This design was run with a modified .lib file in place of the original IHP SG13G2 PDK's. Gate delays, capacitances and power were changed (see the excerpt below), so these are not the results of the original IHP SG13G2. The PDK's .lef, .gds and wire RC files are unchanged.

$ cat config.mk
export PLATFORM = ihp-sg13g2
export DESIGN_NAME = bin2bcd_seq
export DESIGN_NICKNAME = d
export VERILOG_FILES = /design/src/rtl/bin2bcd_seq_pkg.sv /design/src/rtl/bin2bcd_seq_add3.sv /design/src/rtl/bin2bcd_seq.sv
export SDC_FILE = /design/constraint.sdc
export NUM_CORES = 1
export LEC_CHECK = 0
export ABC_AREA = 1
export BUFFER_PORTS_ARGS = -buffer_cell sg13g2_buf_2
export CORE_ASPECT_RATIO = 1.75
export CORE_MARGIN = 24
export CORE_UTILIZATION = 50
export CTS_BUF_LIST = sg13g2_buf_8 sg13g2_buf_16
export CTS_CLUSTER_SIZE = 8
export DETAILED_ROUTE_END_ITERATION = 7
export GPL_ROUTABILITY_DRIVEN = 0
export LIB_FILES = /design/modified/sg13g2_stdcell_typ_1p20V_25C.lib
export PLACE_DENSITY = 0.79
export SETUP_SLACK_MARGIN = 0.02
export SLEW_MARGIN = 20
export SYNTH_ARGS = -nofsm -noshare
export SYNTH_HDL_FRONTEND = slang
export SYNTH_SLANG_ARGS = --single-unit
$ cat constraint.sdc
create_clock -name clk -period 1.9 [get_ports clk]
set_input_delay 0.475 -clock clk [delete_from_list [all_inputs] [get_ports clk]]
set_output_delay 0.475 -clock clk [all_outputs]
set_load 0.02 [all_outputs]
$ cat src/rtl/bin2bcd_seq_pkg.sv
// Shared types and sizing for the sequential binary-to-BCD converter.
// Defaults match the CPU top: 32-bit values shown on ten digits.
package bin2bcd_seq_pkg;

  typedef enum logic {
    IDLE = 1'b0,
    CONV = 1'b1
  } state_t;

  localparam int WIDTH_DEF  = 32;
  localparam int DIGITS_DEF = 10;

  function automatic int cnt_w(input int w);
    return (w > 1) ? $clog2(w) : 1;
  endfunction

  localparam int CNT_W = cnt_w(WIDTH_DEF);

endpackage

$ cat src/rtl/bin2bcd_seq_add3.sv
// Double-dabble digit adjuster: a digit of 5 or more gets +3.
// The result stays 4 bits wide; legal digits never exceed 12.
module bcd_add3 (
  input  logic [3:0] i_digit,
  output logic [3:0] o_digit
);

  assign o_digit = (i_digit >= 4'd5) ? i_digit + 4'd3 : i_digit;

endmodule

$ cat src/rtl/bin2bcd_seq.sv
// Sequential binary-to-BCD converter, one input bit per clock.
// Feeds packed digits to the seg7 display decoders.
module bin2bcd_seq
  import bin2bcd_seq_pkg::*;
#(
  parameter int WIDTH  = WIDTH_DEF,
  parameter int DIGITS = DIGITS_DEF
) (
  input  logic                  clk,
  input  logic                  rst,
  input  logic                  start,
  input  logic [WIDTH-1:0]      bin_in,
  output logic                  busy,
  output logic                  done,
  output logic [4*DIGITS-1:0]   bcd_out,
  output logic                  ovf
);

  localparam int CW = cnt_w(WIDTH);
  localparam int BW = 4 * DIGITS;

  state_t            r_state;
  state_t            w_next;
  logic              w_load;
  logic              w_fin;
  logic [WIDTH-1:0]  r_shift;
  logic [BW-1:0]     r_acc;
  logic [CW-1:0]     r_cnt;
  logic              r_ovf_st;
  logic [BW-1:0]     r_bcd;
  logic              r_ovf;
  logic              r_done;
  logic [BW-1:0]     w_adj;
  logic [BW-1:0]     w_acc_nx;
  logic              w_ovf_nx;
  logic              w_last;

  for (genvar g = 0; g < DIGITS; g++) begin : g_adj
    bcd_add3 u_add3 (
      .i_digit (r_acc[4*g +: 4]),
      .o_digit (w_adj[4*g +: 4])
    );
  end

  // The bit leaving the top digit is worth 10^DIGITS: overflow.
  assign w_acc_nx = {w_adj[BW-2:0], r_shift[WIDTH-1]};
  assign w_ovf_nx = r_ovf_st | w_adj[BW-1];
  assign w_last   = (r_cnt == CW'(WIDTH - 1));

  always_comb begin
    w_next = r_state;
    w_load = 1'b0;
    w_fin  = 1'b0;
    unique case (r_state)
      IDLE: begin
        if (start) begin
          w_load = 1'b1;
          w_next = CONV;
        end
      end
      CONV: begin
        if (w_last) begin
          w_fin  = 1'b1;
          w_next = IDLE;
        end
      end
      default: w_next = IDLE;
    endcase
  end

  always_ff @(posedge clk) begin
    if (rst) begin
      r_state <= IDLE;
    end else begin
      r_state <= w_next;
    end
  end

  always_ff @(posedge clk) begin
    if (rst) begin
      r_shift  <= '0;
      r_acc    <= '0;
      r_cnt    <= '0;
      r_ovf_st <= 1'b0;
      r_bcd    <= '0;
      r_ovf    <= 1'b0;
      r_done   <= 1'b0;
    end else begin
      r_done <= w_fin;
      if (w_load) begin
        r_shift  <= bin_in;
        r_acc    <= '0;
        r_cnt    <= '0;
        r_ovf_st <= 1'b0;
      end else if (r_state == CONV) begin
        r_shift  <= {r_shift[WIDTH-2:0], 1'b0};
        r_acc    <= w_acc_nx;
        r_cnt    <= r_cnt + CW'(1);
        r_ovf_st <= w_ovf_nx;
      end
      if (w_fin) begin
        r_bcd <= w_acc_nx;
        r_ovf <= w_ovf_nx;
      end
    end
  end

  assign busy    = (r_state == CONV);
  assign done    = r_done;
  assign bcd_out = r_bcd;
  assign ovf     = r_ovf;

endmodule

$ cat ihp-sg13g2_excerpts/config.mk
# Excerpt of ihp-sg13g2/config.mk
# The design's config.mk overrides what is set with ?=.
export DONT_USE_CELLS += \
sg13g2_lgcp_1 \
sg13g2_sighold \
sg13g2_slgcp_1 \
sg13g2_dfrbp_2
export MIN_ROUTING_LAYER    ?= Metal2
export MAX_ROUTING_LAYER    ?= Metal5
$ cat ihp-sg13g2_excerpts/tech.lef
# Excerpt of ihp-sg13g2/lef/sg13g2_tech.lef
LAYER Metal1
  TYPE ROUTING ;
  DIRECTION HORIZONTAL ;
  PITCH 0.42 ;
  WIDTH 0.16 ;
END Metal1
LAYER Metal2
  TYPE ROUTING ;
  DIRECTION VERTICAL ;
  PITCH 0.48 ;
  WIDTH 0.20 ;
END Metal2
LAYER Metal3
  TYPE ROUTING ;
  DIRECTION HORIZONTAL ;
  PITCH 0.42 ;
  WIDTH 0.20 ;
END Metal3
LAYER Metal4
  TYPE ROUTING ;
  DIRECTION VERTICAL ;
  PITCH 0.48 ;
  WIDTH 0.20 ;
END Metal4
LAYER Metal5
  TYPE ROUTING ;
  DIRECTION HORIZONTAL ;
  PITCH 0.42 ;
  WIDTH 0.20 ;
END Metal5
# Excerpt of ihp-sg13g2/lef/sg13g2_stdcell.lef
SITE CoreSite
  CLASS CORE ;
  SIZE 0.48 BY 3.78 ;
END CoreSite
$ cat ihp-sg13g2_excerpts/setRC.tcl
# Excerpt of ihp-sg13g2/setRC.tcl
# Resistance in kohm and capacitance in pF, per um of wire. Final timing uses extracted values instead.
set_layer_rc -layer Metal2 -resistance 2.53519E-03 -capacitance 1.69121E-04
set_layer_rc -layer Metal3 -resistance 1.54329E-03 -capacitance 1.82832E-04
set_layer_rc -layer Metal4 -resistance 6.31424E-04 -capacitance 1.66454E-04
set_layer_rc -layer Metal5 -resistance 6.84051E-04 -capacitance 8.57431E-05
set_wire_rc -signal -resistance 2.07259E-03 -capacitance 1.73072E-04
set_wire_rc -clock -resistance 2.48603E-03 -capacitance 1.44812E-04
$ cat ihp-sg13g2_excerpts/modified/cells.lib
/* modified .lib (not the original values) */
/* Excerpt of the modified library that the flow read. It holds, for a selection of cell families,
   the type with the most total area after synthesis of run 1. Some cells of the worst setup path
   after synthesis of run 1 are included. Delay tables are given for some arcs of that path, cut to
   the rows and columns near its slews and loads. Of an arc's conditions, only those that set its
   delay on the path are kept. The other tables are samples, cut to their first index points. Other
   cells, attributes and tables are omitted. */
/* /design/modified/sg13g2_stdcell_typ_1p20V_25C.lib (modified) */
library (sg13g2_stdcell_typ_1p20V_25C) {
  delay_model : table_lookup;
  capacitive_load_unit (1,pf);
  leakage_power_unit : "1pW";
  time_unit : "1ns";
  voltage_unit : "1V";
  input_threshold_pct_fall : 50;
  input_threshold_pct_rise : 50;
  nom_voltage : 1.2;
  output_threshold_pct_fall : 50;
  output_threshold_pct_rise : 50;
  slew_lower_threshold_pct_fall : 20;
  slew_lower_threshold_pct_rise : 20;
  slew_upper_threshold_pct_fall : 80;
  slew_upper_threshold_pct_rise : 80;
  power_lut_template (POWER_7x7ds1) {
    variable_1 : input_transition_time;
    variable_2 : total_output_net_capacitance;
  }
  lu_table_template (TIMING_DELAY_7x7ds1) {
    variable_1 : input_net_transition;
    variable_2 : total_output_net_capacitance;
  }
  power_lut_template (passive_POWER_7x1ds1) {
    variable_1 : input_transition_time;
  }
  cell (sg13g2_a21o_1) {
    area : 12.7008;
    cell_leakage_power : 202.619;
    pin (X) {
      direction : "output";
      function : "((A1*A2)+B1)";
      timing () {
        related_pin : "A1";
        timing_sense : positive_unate;
        timing_type : combinational;
        cell_rise (TIMING_DELAY_7x7ds1) {
          index_1 ("0.0186, 0.0966");
          index_2 ("0.001, 0.0234");
          values ( \
            "0.151845, 0.284745", \
            "0.219289, 0.352423" \
          );
        }
      }
    }
    pin (A1) {
      direction : "input";
      capacitance : 0.00211971;
    }
    pin (A2) {
      direction : "input";
      capacitance : 0.00218973;
    }
    pin (B1) {
      direction : "input";
      capacitance : 0.00205267;
    }
  }
  cell (sg13g2_buf_8) {
    area : 23.5872;
    cell_leakage_power : 914.351;
    pin (X) {
      direction : "output";
      function : "A";
      timing () {
        related_pin : "A";
        timing_sense : positive_unate;
        timing_type : combinational;
        cell_rise (TIMING_DELAY_7x7ds1) {
          index_1 ("0.0186, 0.0966, 0.174, 0.3294");
          index_2 ("0.001, 0.1872");
          values ( \
            "0.0933036, 0.214947", \
            "0.156443, 0.280051", \
            "0.197521, 0.324408", \
            "0.256919, 0.391259" \
          );
        }
      }
    }
    pin (A) {
      direction : "input";
      capacitance : 0.010022;
    }
  }
  cell (sg13g2_dfrbpq_1) {
    area : 48.9888;
    cell_leakage_power : 643.25;
    pin (Q) {
      direction : "output";
      function : "IQ";
      timing () {
        related_pin : "CLK";
        timing_sense : non_unate;
        timing_type : rising_edge;
        cell_rise (TIMING_DELAY_7x7ds1) {
          index_1 ("0.0186, 0.0966");
          index_2 ("0.0234, 0.039");
          values ( \
            "0.401016, 0.479418", \
            "0.470061, 0.548673" \
          );
        }
      }
    }
    pin (CLK) {
      direction : "input";
      capacitance : 0.00218805;
      internal_power () {
        rise_power (passive_POWER_7x1ds1) {
          index_1 ("0.0186, 0.0966");
          values ( \
            "0.0079537, 0.00767556" \
          );
        }
      }
    }
    pin (D) {
      direction : "input";
      capacitance : 0.0011215;
    }
    pin (RESET_B) {
      direction : "input";
      capacitance : 0.00401846;
    }
    ff (IQ,IQN) {
      clear : "RESET_B'";
      clocked_on : "CLK";
      next_state : "D";
    }
  }
  cell (sg13g2_inv_1) {
    area : 5.4432;
    cell_leakage_power : 90.0946;
    pin (Y) {
      direction : "output";
      function : "!(A)";
    }
    pin (A) {
      direction : "input";
      capacitance : 0.00220794;
    }
  }
  cell (sg13g2_inv_4) {
    area : 10.8864;
    pin (Y) {
      direction : "output";
      function : "!(A)";
      timing () {
        related_pin : "A";
        timing_sense : negative_unate;
        timing_type : combinational;
        cell_fall (TIMING_DELAY_7x7ds1) {
          index_1 ("0.0186, 0.0966, 0.174");
          index_2 ("0.001, 0.0936, 0.156");
          values ( \
            "0.0172405, 0.0764412, 0.11336", \
            "0.0338991, 0.124738, 0.1649", \
            "0.0423299, 0.160725, 0.208149" \
          );
        }
      }
    }
    pin (A) {
      direction : "input";
      capacitance : 0.00864025;
    }
  }
  cell (sg13g2_nand2_1) {
    area : 7.2576;
    cell_leakage_power : 91.8075;
    pin (Y) {
      direction : "output";
      function : "!(A*B)";
      timing () {
        related_pin : "A";
        timing_sense : negative_unate;
        timing_type : combinational;
        cell_fall (TIMING_DELAY_7x7ds1) {
          index_1 ("0.0186, 0.0966, 0.174");
          index_2 ("0.001, 0.0234");
          values ( \
            "0.0337672, 0.139039", \
            "0.0592829, 0.185471", \
            "0.0736654, 0.225342" \
          );
        }
      }
      internal_power () {
        related_pin : "B";
        rise_power (POWER_7x7ds1) {
          index_1 ("0.0186, 0.0966");
          index_2 ("0.001, 0.0234, 0.039");
          values ( \
            "0.00170715, 0.00183627, 0.00181467", \
            "0.00157364, 0.00171714, 0.00172169" \
          );
        }
      }
    }
    pin (A) {
      direction : "input";
      capacitance : 0.00227988;
    }
    pin (B) {
      direction : "input";
      capacitance : 0.00235271;
    }
  }
  cell (sg13g2_nor2_2) {
    area : 10.8864;
    cell_leakage_power : 162.544;
    pin (Y) {
      direction : "output";
      function : "!(A+B)";
      timing () {
        related_pin : "A";
        timing_sense : negative_unate;
        timing_type : combinational;
        cell_rise (TIMING_DELAY_7x7ds1) {
          index_1 ("0.0186, 0.0966, 0.174");
          index_2 ("0.001, 0.0234, 0.039");
          values ( \
            "0.0626374, 0.168863, 0.24098", \
            "0.0997377, 0.217668, 0.291051", \
            "0.118599, 0.255561, 0.333224" \
          );
        }
      }
    }
    pin (A) {
      direction : "input";
      capacitance : 0.00603545;
    }
    pin (B) {
      direction : "input";
      capacitance : 0.00582849;
    }
  }
  cell (sg13g2_o21ai_1) {
    area : 9.072;
    cell_leakage_power : 188.694;
    pin (Y) {
      direction : "output";
      function : "!((A1+A2)*B1)";
      timing () {
        related_pin : "B1";
        timing_sense : negative_unate;
        timing_type : combinational;
        when : "(!A1 * A2)";
        cell_fall (TIMING_DELAY_7x7ds1) {
          index_1 ("0.0186, 0.0966, 0.174");
          index_2 ("0.001, 0.0234, 0.039");
          values ( \
            "0.0323645, 0.132946, 0.201066", \
            "0.0543978, 0.174799, 0.243944", \
            "0.0660979, 0.210577, 0.284413" \
          );
        }
      }
      internal_power () {
        related_pin : "B1";
        rise_power (POWER_7x7ds1) {
          index_1 ("0.0186, 0.0966, 0.174");
          index_2 ("0.001, 0.0234");
          values ( \
            "0.00101842, 0.00132726", \
            "0.000926194, 0.00118532", \
            "0.00101536, 0.00109833" \
          );
        }
      }
    }
    pin (A1) {
      direction : "input";
      capacitance : 0.00387728;
    }
    pin (A2) {
      direction : "input";
      capacitance : 0.00384169;
    }
    pin (B1) {
      direction : "input";
      capacitance : 0.00369107;
    }
  }
  cell (sg13g2_tiehi) {
    area : 7.2576;
    cell_leakage_power : 41.8076;
    pin (L_HI) {
      direction : "output";
      function : "1";
    }
  }
}
(results with the modified .lib)
==> The excerpt's cells in the synthesized netlist of run 1 <==
{ "synth_cells_by_type": {"columns": ["cell", "n", "total_area_um2"], "rows": [
  ["dfrbpq_1", 121, 5927.6],
  ["nand2_1", 282, 2046.6],
  ["o21ai_1", 110, 997.9],
  ["inv_1", 170, 925.3],
  ["buf_8", 15, 353.8],
  ["a21o_1", 1, 12.7],
  ["inv_4", 1, 10.9],
  ["nor2_2", 1, 10.9],
  ["tiehi", 1, 7.3],
  ["other types (9)", 164, 1473.3],
  ["all cells", 866, 11766.4]
]} }

==> Cell delays on the worst setup path before layout of run 1 <==
No wires, ideal clock.
{ "synth_launch": {"path_type": "register to register", "launch_clock_arrival_ns": 0.0000} }
{ "synth_arcs": {"columns": ["cell", "arc", "edges", "input_transition_ns", "load_cap_pF", "arc_delay_ns", "out_arrival_ns"], "rows": [
  ["dfrbpq_1", "CLK->Q", "rise->rise", 0.0000, 0.0302, 0.4186, 0.4186],
  ["buf_8", "A->X", "rise->rise", 0.2359, 0.0282, 0.2402, 0.6588],
  ["inv_4", "A->Y", "rise->fall", 0.0625, 0.0122, 0.0359, 0.6947],
  ["nand2_2", "A->Y", "fall->rise", 0.0243, 0.0102, 0.0397, 0.7344],
  ["buf_8", "A->X", "rise->rise", 0.0353, 0.0302, 0.1259, 0.8603],
  ["nand2_1", "A->Y", "rise->fall", 0.0487, 0.0022, 0.0495, 0.9099],
  ["inv_1", "A->Y", "fall->rise", 0.0348, 0.0102, 0.0561, 0.9660],
  ["buf_8", "A->X", "rise->rise", 0.0548, 0.0635, 0.1637, 1.1297],
  ["buf_8", "A->X", "rise->rise", 0.0766, 0.0380, 0.1647, 1.2944],
  ["o21ai_1", "B1->Y", "rise->fall", 0.0578, 0.0022, 0.0492, 1.3436],
  ["inv_1", "A->Y", "fall->rise", 0.0689, 0.0038, 0.0455, 1.3891],
  ["o21ai_1", "B1->Y", "rise->fall", 0.0359, 0.0022, 0.0427, 1.4318],
  ["inv_1", "A->Y", "fall->rise", 0.0689, 0.0011, 0.0354, 1.4672]
]} }
{ "synth_path_end": {"arrival_time_ns": 1.4672, "required_time_ns": 1.6876, "setup_slack_ns": 0.2203} }

(results with the modified .lib)
==> reports/metrics.yaml, run 1 <==
path_clk_slew_ps: 40
dr_total_vias: 5694
crit_fanout: 2
finish.net_count: 1178
power_frac_seq_pct: 42.9
dieArea_um2: 41100
ys_types: 18
numPortBuffers: 77
clock_skew_ps: 20.9
multi_input_area_um2: 4310
final_cells: 1148
timing.fmax_ghz: 0.513
cts_max_path_buffers: 3
pwr-share-comb_pct: 5.8
r2r_setup_slack_ps: 20
fp.coreArea_um2: 23200
setup_viol: 1
reg2reg_depth: 12
synth-compound-area-share_pct: 8.59
cts-root-buf: "buf_8"
synth_cells: 866
pwr_density_cell_nw_per_um2: 396
crit_required_ps: 1420
route.detailed.wl_per_inst_um: 18.2
p_int_mw: 4.80
violations: "fanout limit, setup timing"
drtPass1Iterations: 4
dp_cells: 1084
ys_ff_latch: 121
maxCapViolCount: 0
endpoint_kind: "output port"
via_per_inst: 4.96
num_rows: 53
synth_top_area_share_pct: 50.4
synth.area.top_cells: "dfrbpq_1, nand2_1, nand3_1, o21ai_1, inv_1"
yosysSeqAreaShare_pct: 50.4
drv_fanout: 1
avgSynthCellArea_um2: 13.6
synth_comb_area_leader: "simple AND/OR/NAND/NOR gates"
wl_um: 20900
wl_metal3_um: 8250
grt_use_total_pct: 7.08
drtIter0Drc: 310
chipHeight_um: 251
path_cells: "buf_8, buf_16, buf_16"
crit_arrival_ps: 1480
setup_ws_ps: -50.0
n_fill_cell: 1185
crit_cells: 3
tap_cells: 0
cp_common_cell: "buf_16"
finalMaxSlewViolations: 0
p_sw_share_pct: 20.5
cts_tree: "done"
synth_largest_area_cell: "dfrbpq_1"
worstMarginPinSlew_ps: 344
yosys.area_share.simple_pct: 28.0
rsz0062_at_grt: "yes"
max-vdd-ir-drop_uv: 6760
whs_endpoint: "r_shift[19]"
min_path_cells: 5
synth_mux_area_share_pct: 0
ant_nets: 0
hp-start: "bin_in[19]"
cp-start-kind: "flip-flop"
metal2Wirelength_um: 11900
reg2reg_from: "busy"
fin_crit_sh_pct: 103
critPathBufInv: 3
p_leak_nw: 543
synth_area_um2: 11800
hpwl_um: 15700
antenna_found_initial: 0
hold_violations: 0
synth-xor-area-share_pct: 0
seq_area_um2: 5940
pwr-share-clk_pct: 51.3
holdWs_ps: 87.9
h-tree-depth: 5
cpPeakStageDelay_ps: 350
slowest_stage: "dfrbpq_2"
die_x_um: 164
dr_wl_metal4_um: 776
p_switching_mw: 1.24
grt_pass1_wl_um: 34100
grt_overflow_total: 0
post-route-min-period_ps: 1950
clk_latency_ps: 720
critical_path.top_delay_family: "buffers and inverters"
cts_sinks: 121
cts_buffers: 49
path_class: "flip-flop to output port"
grt_max_degree: 17
drc_errors: 0
initial_core_util_pct: 50.8
antenna_cells: 0
hp-class: "input pin to flip-flop"
syn2layout_area_growth_pct: 29.7
io_pins: 78
r2r_end: "r_acc[4]"
hold_buffers: 0
grt_pass1_vias: 5693
status: "finished with violations"
layout-drive-gt1-share_pct: 15.0
yosysWarningCount: 1
maxSlewHeadroom_pct: 86.3
## cells in the mapped netlist
library cell / instances
tiehi: 1
nand2_1: 282
nor2_2: 1
o21ai_1: 110
inv_1: 170
nand3b_1: 2
nand2_2: 1
a21o_1: 1
buf_8: 15
inv_4: 1
nand3_1: 114
inv_2: 3
buf_1: 15
nand2b_1: 16
dfrbpq_1: 121
buf_2: 10
nand4_1: 2
buf_4: 1
## area by class of cell
cell class / count / share of cell area [%]
tie cells: 121 / 5.76
clock buffers: 49 / 9.86
multi-input cells: 529 / 28.2
clock inverters: 7 / 0.250
flip-flops and latches: 121 / 38.9
repair buffers: 147 / 10.7
inverters: 174 / 6.28
## sequential cells by signal, summed over array words and instances, names as in the netlist
name / cells
done: 1
ovf: 1
bcd_out: 40
busy: 1
r_ovf_st: 1
r_acc: 40
r_shift: 32
r_cnt: 5
## per-layer routing
| layer | track usage, % | share of wire [%] | vias to the layer above |
|---|---|---|---|
| Metal3 | 10.0 | 39 | 121 |
| Metal2 | 19.1 | 57 | 2360 |
| Metal5 | 0 | 0.15 | - |
| Metal1 | - | - | 3210 |
| Metal4 | 0.186 | 3.7 | 3 |
## metrics by stage
step           utilization (%)  setup TNS, ps  power, mW  area, um2  worst slack, ps
2_1_floorplan                -              0       2.84      12600              220
3_3_place_gp              58.0              0       2.94      13500             99.9
3_5_place_dp              58.0              0       2.95      13500             39.7
4_1_cts                   65.1           -240       6.08      15100            -85.5
5_1_grt                   65.8           -715       6.30      15300             -104
6_report                  65.8          -50.0       6.04      15300            -50.0
## power groups by stage
stage          combinational, mW  clock (mW)  sequential (mW)
3_3_place_gp               0.318           0             2.62
4_1_cts                    0.342        3.15             2.59
3_5_place_dp               0.326           0             2.62
6_report                   0.351        3.10             2.59
5_1_grt                    0.405        3.30             2.60
2_1_floorplan              0.233           0             2.61
## logic make-up (layout without fill, tap and decap cells)
kind of cell    count (synthesis)  in the layout
simple gates                  418            418
flops                         121            121
other cells                     1            121
buf+inv                       215            377
compound gates                111            111
## repair_timing
item,4_1_cts,5_1_grt
setup buffers,3,5
setup endpoints to repair,1,75
gates resized for setup,9,22
## worst max-delay path by stage
stage	from	endpoint	slack (ps)
after floorplan	busy	r_acc[12]	220
after global placement	rst	bcd_out[30]	100
after detailed placement	rst	bcd_out[29]	40
after CTS	busy	busy	-90
after global routing	busy	busy	-100
final	busy	busy	-50
## worst register-to-register path, delay by kind of cell, from the launching register on
kind,cells,stage delay (ps)
compound gates,2,140
buf+inv,8,1020
flops,1,360
simple gates,2,150
## placed cells by master (no fill, tap or decap)
cell / Yosys / layout
a21o_1: 1 / 1
buf_1: 15 / 36
buf_16: 0 / 18
buf_2: 10 / 85
buf_4: 1 / 6
buf_8: 15 / 51
dfrbpq_1: 121 / 115
dfrbpq_2: 0 / 6
inv_1: 170 / 177
inv_2: 3 / 3
inv_4: 1 / 1
nand2_1: 282 / 282
nand2_2: 1 / 1
nand2b_1: 16 / 16
nand3_1: 114 / 114
nand3b_1: 2 / 2
nand4_1: 2 / 2
nor2_2: 1 / 1
o21ai_1: 110 / 110
tiehi: 1 / 121
Power figures use the tool's default switching activity.
==> run 2: changes to the inputs <==
--- a/config.mk
+++ b/config.mk
@@ -10,5 +10,5 @@
 export CORE_ASPECT_RATIO = 1.75
 export CORE_MARGIN = 24
-export CORE_UTILIZATION = 50
+export CORE_UTILIZATION = 59
 export CTS_BUF_LIST = sg13g2_buf_8 sg13g2_buf_16
 export CTS_CLUSTER_SIZE = 8
@@ -16,5 +16,5 @@
 export GPL_ROUTABILITY_DRIVEN = 0
 export LIB_FILES = /design/modified/sg13g2_stdcell_typ_1p20V_25C.lib
-export PLACE_DENSITY = 0.79
+export PLACE_DENSITY = 0.9
 export SETUP_SLACK_MARGIN = 0.02
 export SLEW_MARGIN = 20
==> constraint.sdc (replaced) <==
create_clock -name clk -period 1.9 [get_ports clk]
set_input_delay 0.095 -clock clk [delete_from_list [all_inputs] [get_ports clk]]
set_output_delay 0.095 -clock clk [all_outputs]
set_load 0.02 [all_outputs]
(results with the modified .lib)
==> run 2 against run 1 <==
Effect of this change: the run ends with fanout limit unresolved; core utilization rose by 14 points; first-iteration DRC count rose by 22%; die area fell by 12%; critical path depth did not move; sequential cell count did not move; clock skew fell by 5.2 ps; cell count rose by 2.8%; maximum frequency rose by 8.2%; register-to-register slack improved by 120 ps; cell area rose by 1.7%; wire length rose by 13%; count of clock-buffer cells in the layout did not move; critical endpoint unchanged.
==> reports/metrics.yaml, run 2 (synthesized netlist as in run 1, its figures left out) <==
rsz0062_at_grt: "no"
clk_latency_ps: 720
cts_sinks: 121
max-vdd-ir-drop_uv: 8770
finish.net_count: 1210
drc_errors: 0
path_clk_slew_ps: 40
setup_viol: 0
path_cells: "buf_8, buf_2, buf_8"
p_int_mw: 4.82
hp-class: "input pin to flip-flop"
dieArea_um2: 36300
final_cells: 1180
slowest_stage: "dfrbpq_2"
gr-usage-metal3_pct: 11.9
drtIter0Drc: 377
maxSlewHeadroom_pct: 86.7
cts_tree: "done"
clock_skew_ps: 15.7
finalMaxSlewViolations: 0
timing.fmax_ghz: 0.555
violations: "fanout limit"
grt.metal4_usage_pct: 0.825
syn2layout_area_growth_pct: 31.8
status: "finished with violations"
ant_nets: 0
n_fill_cell: 780
layout-drive-gt1-share_pct: 13.2
drv_fanout: 1
cts_buffers: 49
grt_use_total_pct: 9.10
pwr-share-comb_pct: 6.3
pwr_density_cell_nw_per_um2: 392
grtUsagemetal2_pct: 25.3
h-tree-depth: 5
finalPower_mw: 6.09
drtPass1Iterations: 5
p_leak_nw: 376
fin_crit_sh_pct: 94.8
critPathBufInv: 3
cpPeakStageDelay_ps: 430
hpwl_um: 15800
antenna_found_initial: 0
grt_pass1_vias: 6093
crit_fanout: 8
grt_busiest_layer: "Metal2"
critical_path.top_delay_family: "buffers and inverters"
path_class: "flip-flop to output port"
route.detailed.wl_per_inst_um: 20.0
final_cell_mix: "nand2_1, inv_1, tiehi"
maxCapViolCount: 0
numPortBuffers: 77
die_x_um: 155
via_per_inst: 5.26
grt_pass1_wl_um: 38400
dp_cells: 1084
cp_common_cell: "buf_8"
pwr-share-clk_pct: 51.1
grt_overflow_total: 0
cp-start-kind: "flip-flop"
p_sw_share_pct: 20.8
power_frac_seq_pct: 42.6
initial_core_util_pct: 60.9
wl_um: 23600
final_common_cell: "nand2_1"
grt_max_degree: 17
fin_setup_tns_ps: 0
endpoint_kind: "output port"
worstMarginPinSlew_ps: 333
fp.coreArea_um2: 19300
crit_required_ps: 1800
crit_arrival_ps: 1710
post-route-min-period_ps: 1800
num_rows: 48
hold_violations: 0
antenna_cells: 0
cts-root-buf: "buf_8"
dr_total_vias: 6202
chipHeight_um: 235
cts_max_path_buffers: 3
holdWs_ps: 368
p_switching_mw: 1.27
io_pins: 78
tap_cells: 0
[run 2: changes by cell type in the layout (fill, tap and decap cells not counted)]
cell,delta
buf_1,+7
buf_16,-2
buf_2,+8
buf_4,-5
buf_8,-12
dfrbpq_1,+5
dfrbpq_2,-5
dlygate4sd3_1,+36
[run 2: layer usage]
layer | part of all wire (%) | routed length, um
Metal2 | 56 | 13200
Metal3 | 37 | 8790
Metal5 | 0.021 | 5
Metal4 | 6.5 | 1540
[run 2: area by class of cell]
class	instances	area (um2)	share of cell area, %
Tie cell	121	878	5.66
Sequential cell	121	5930	38.2
Clock inverter	7	38.1	0.246
Clock buffer	49	1500	9.70
Multi-Input combinational cell	529	4310	27.8
Timing Repair Buffer	179	1900	12.2
Inverter	174	958	6.18
[run 2: worst paths after layout]
check / slack, ps / cells after the start / endpoint / from
setup reg to reg: 140 / 7 / bcd_out[27] / busy
hold reg to reg: 490 / 2 / bcd_out[23] / bcd_out[23]
setup / recovery: 100 / 3 / busy / busy
hold / removal: 370 / 6 / r_shift[22] / bin_in[22]
[run 2: timing repair]
item / in CTS / in global routing
resized for setup: 4 / 13
hold buffers: 36 / 0
setup buffers: 0 / 4
setup endpoints to repair: 10 / 41
hold endpoints to repair: 44 / 0
[run 2: worst register-to-register path: cells and delay by family, from the launching register on]
family,cells,stage delay [ps]
buffers and inverters,3,570
and+or+nand+nor,4,570
DFF,1,430
[run 2: power groups by stage]
stage | clock [mW] | sequential (mW) | combinational (mW)
after global routing | 3.28 | 2.60 | 0.432
after CTS | 3.14 | 2.59 | 0.358
after global placement | 0 | 2.62 | 0.298
after detailed placement | 0 | 2.62 | 0.309
after floorplan | 0 | 2.61 | 0.233
final | 3.11 | 2.60 | 0.381
[run 2: per-stage QoR]
| stage | instance area (um2) | utilization (%) | setup slack (ps) |
|---|---|---|---|
| final | 15500 | 80.2 | 98.4 |
| after global routing | 15500 | 80.2 | 6.32 |
| after CTS | 15400 | 79.8 | 24.0 |
| after detailed placement | 13300 | 68.7 | 8.61 |
| after global placement | 13300 | 68.7 | 93.2 |
| after floorplan | 12600 | - | 220 |
==> run 3: changes to the inputs <==
Settings changed: ABC_AREA 1 to default, CORE_UTILIZATION 59 to 58.
(results with the modified .lib)
==> run 3 against run 2 <==
Effect of this change: critical path type is now flip-flop to flip-flop; the flow finishes with violations (fanout limit, setup timing); worst hold slack gained 59 ps; sequential share of layout area is 0.14 points lower; count of clock-buffer cells in the layout unchanged; sequential power about the same; largest power group unchanged; combinational power decreased by 1%.
==> reports/metrics.yaml, run 3 <==
ys_ff_latch: 121
multi_input_area_um2: 4730
synth_top_flop_cell: "dfrbpq_1"
grt_pass1_vias: 5892
cts_max_path_buffers: 3
rsz0062_at_grt: "yes"
drc_errors: 0
dr_total_vias: 6227
post-place-ws_ps: -243
status: "finished with violations"
syn2layout_area_growth_pct: 39.4
avgSynthCellArea_um2: 16.9
grt_max_degree: 17
p_leak_nw: 366
yosysSeqAreaShare_pct: 53.1
synth.area.top_cells: "dfrbpq_1, mux2_1, nand2_1, a21oi_1, o21ai_1"
path_clk_slew_ps: 40
initial_core_util_pct: 60.1
die_x_um: 153
layout-drive-gt1-share_pct: 21.1
hpwl_um: 17100
antenna_cells: 0
fin_setup_tns_ps: -6000
crit_required_ps: 2350
ys_types: 26
crit_fanout: 8
cts-root-buf: "buf_8"
r2r_setup_slack_ps: -250
reg2reg_from: "r_cnt[2]"
post-route-min-period_ps: 2150
drtIter0Drc: 740
finalMaxSlewViolations: 0
synth_largest_area_cell: "dfrbpq_1"
finish.net_count: 1016
placed_area_um2: 13000
wl_um: 29100
route.detailed.wl_per_inst_um: 29.5
cts_buffers: 49
io_pins: 78
grt_use_total_pct: 10.7
violations: "fanout limit, setup timing"
setup_ws_ps: -251
antenna_found_initial: 0
min_path_cells: 3
reg2reg_depth: 6
crit_arrival_ps: 2600
fp.coreArea_um2: 18600
clock_skew_ps: 8.48
pwr_density_cell_nw_per_um2: 394
n_fill_cell: 566
hold_violations: 0
drv_fanout: 1
synth_cells: 661
cts_sinks: 121
holdWs_ps: 426
setup_viol: 46
ant_nets: 0
max-vdd-ir-drop_uv: 5290
synth_common_cells: "dfrbpq_1, nand2_1, a21oi_1, nor2_1, o21ai_1"
h-tree-depth: 5
drtPass1Iterations: 5
numPortBuffers: 77
r2r_end: "bcd_out[19]"
cp-start-kind: "flip-flop"
cts_tree: "done"
num_rows: 47
grt_overflow_total: 0
timing.fmax_ghz: 0.465
endpoint_kind: "flip-flop"
grt_pass1_wl_um: 42700
synth_area_um2: 11200
yosysMostFrequentCell: "dfrbpq_1"
hp-class: "input pin to flip-flop"
clk_latency_ps: 730
yosysWarningCount: 1
final_cell_mix: "tiehi, dfrbpq_1, buf_2"
whs_endpoint: "bcd_out[33]"
seq_area_um2: 5930
final_common_cell: "tiehi"
via_per_inst: 6.32
tap_cells: 0
chipHeight_um: 232
design_area_um2: 15600
hp-start: "rst"
path_class: "flip-flop to flip-flop"
dieArea_um2: 35400
fin_crit_sh_pct: 113
maxSlewHeadroom_pct: 82.4
synth_top_area_share_pct: 53.1
worstMarginPinSlew_ps: 441
maxCapViolCount: 0
-- run 3: changes by cell type in the layout (fill, tap and decap cells not counted), moves of 12 or more --
cell,previous run,this run
inv_1,177,27
o21ai_1,110,60
nand2b_1,16,0
xnor2_1,0,12
nor2_1,0,68
nor3_1,0,21
mux2_1,0,41
nor2b_1,0,28
buf_8,39,54
a21oi_1,0,63
nand2_1,282,89
a21oi_2,0,20
nand3_1,114,11
-- run 3: cell type report --
| class | count | share of cell area (%) |
|---|---|---|
| Timing Repair Buffer | 194 | 15.3 |
| Tie cell | 121 | 5.64 |
| Inverter | 21 | 0.746 |
| Clock inverter | 7 | 0.245 |
| Clock buffer | 49 | 9.66 |
| Multi-Input combinational cell | 473 | 30.4 |
| Sequential cell | 121 | 38.1 |
-- run 3: worst max-delay path by stage --
stage	start	endpoint	slack [ps]	depth (start not counted)
after floorplan	busy	bcd_out[39]	-160	8
after global placement	busy	r_acc[30]	-170	6
after detailed placement	busy	r_acc[6]	-240	6
after CTS	r_cnt[2]	bcd_out[19]	-100	6
after global routing	r_cnt[2]	bcd_out[15]	-350	6
final	r_cnt[2]	bcd_out[19]	-250	6
-- run 3: per-layer routing --
layer   wire length, um  up-vias  GRT usage, %
Metal1                -     2880             -
Metal2            15900     2946          30.0
Metal3            10300      397          13.4
Metal4             2970        4          1.50
Metal5               20        -             0
-- run 3: cell families after synthesis --
| group | Yosys count | share of synthesized area (%) |
|---|---|---|
| XOR/XNOR | 15 | 1.95 |
| multiplexers | 41 | 6.66 |
| buffers and inverters | 66 | 5.35 |
| AND/OR/NAND/NOR | 243 | 17.3 |
| AO/OA/AOI/OAI | 174 | 15.6 |
| other | 1 | 0.0650 |
| flip-flops | 121 | 53.1 |
-- run 3: metrics by stage --
stage	power (mW)	utilization (%)	instances
2_1_floorplan	2.78	-	781
5_1_grt	6.30	83.8	986
6_report	6.13	83.8	986
3_5_place_dp	2.88	70.1	888
4_1_cts	6.06	82.9	983
3_3_place_gp	2.86	70.1	888
-- run 3: critical path: stages (launching register included) --
cell      delay, ps
dfrbpq_1        350
and4_1          390
and3_2          430
buf_8           260
buf_8           180
o21ai_1         100
nor2_1          160
-- run 3: power breakdown --
| group | internal (mW) | total, mW | switching, mW |
|---|---|---|---|
| clock network | 2.13 | 3.17 | 1.04 |
| logic | 0.152 | 0.377 | 0.225 |
| registers | 2.54 | 2.58 | 0.0449 |
-- run 3: repair_timing --
action                     CTS  global route
pin swaps                    4             8
setup buffers                2            12
hold buffers                37             0
setup endpoints to repair  112            67
gates resized for setup     36            28
hold endpoints to repair    39             0
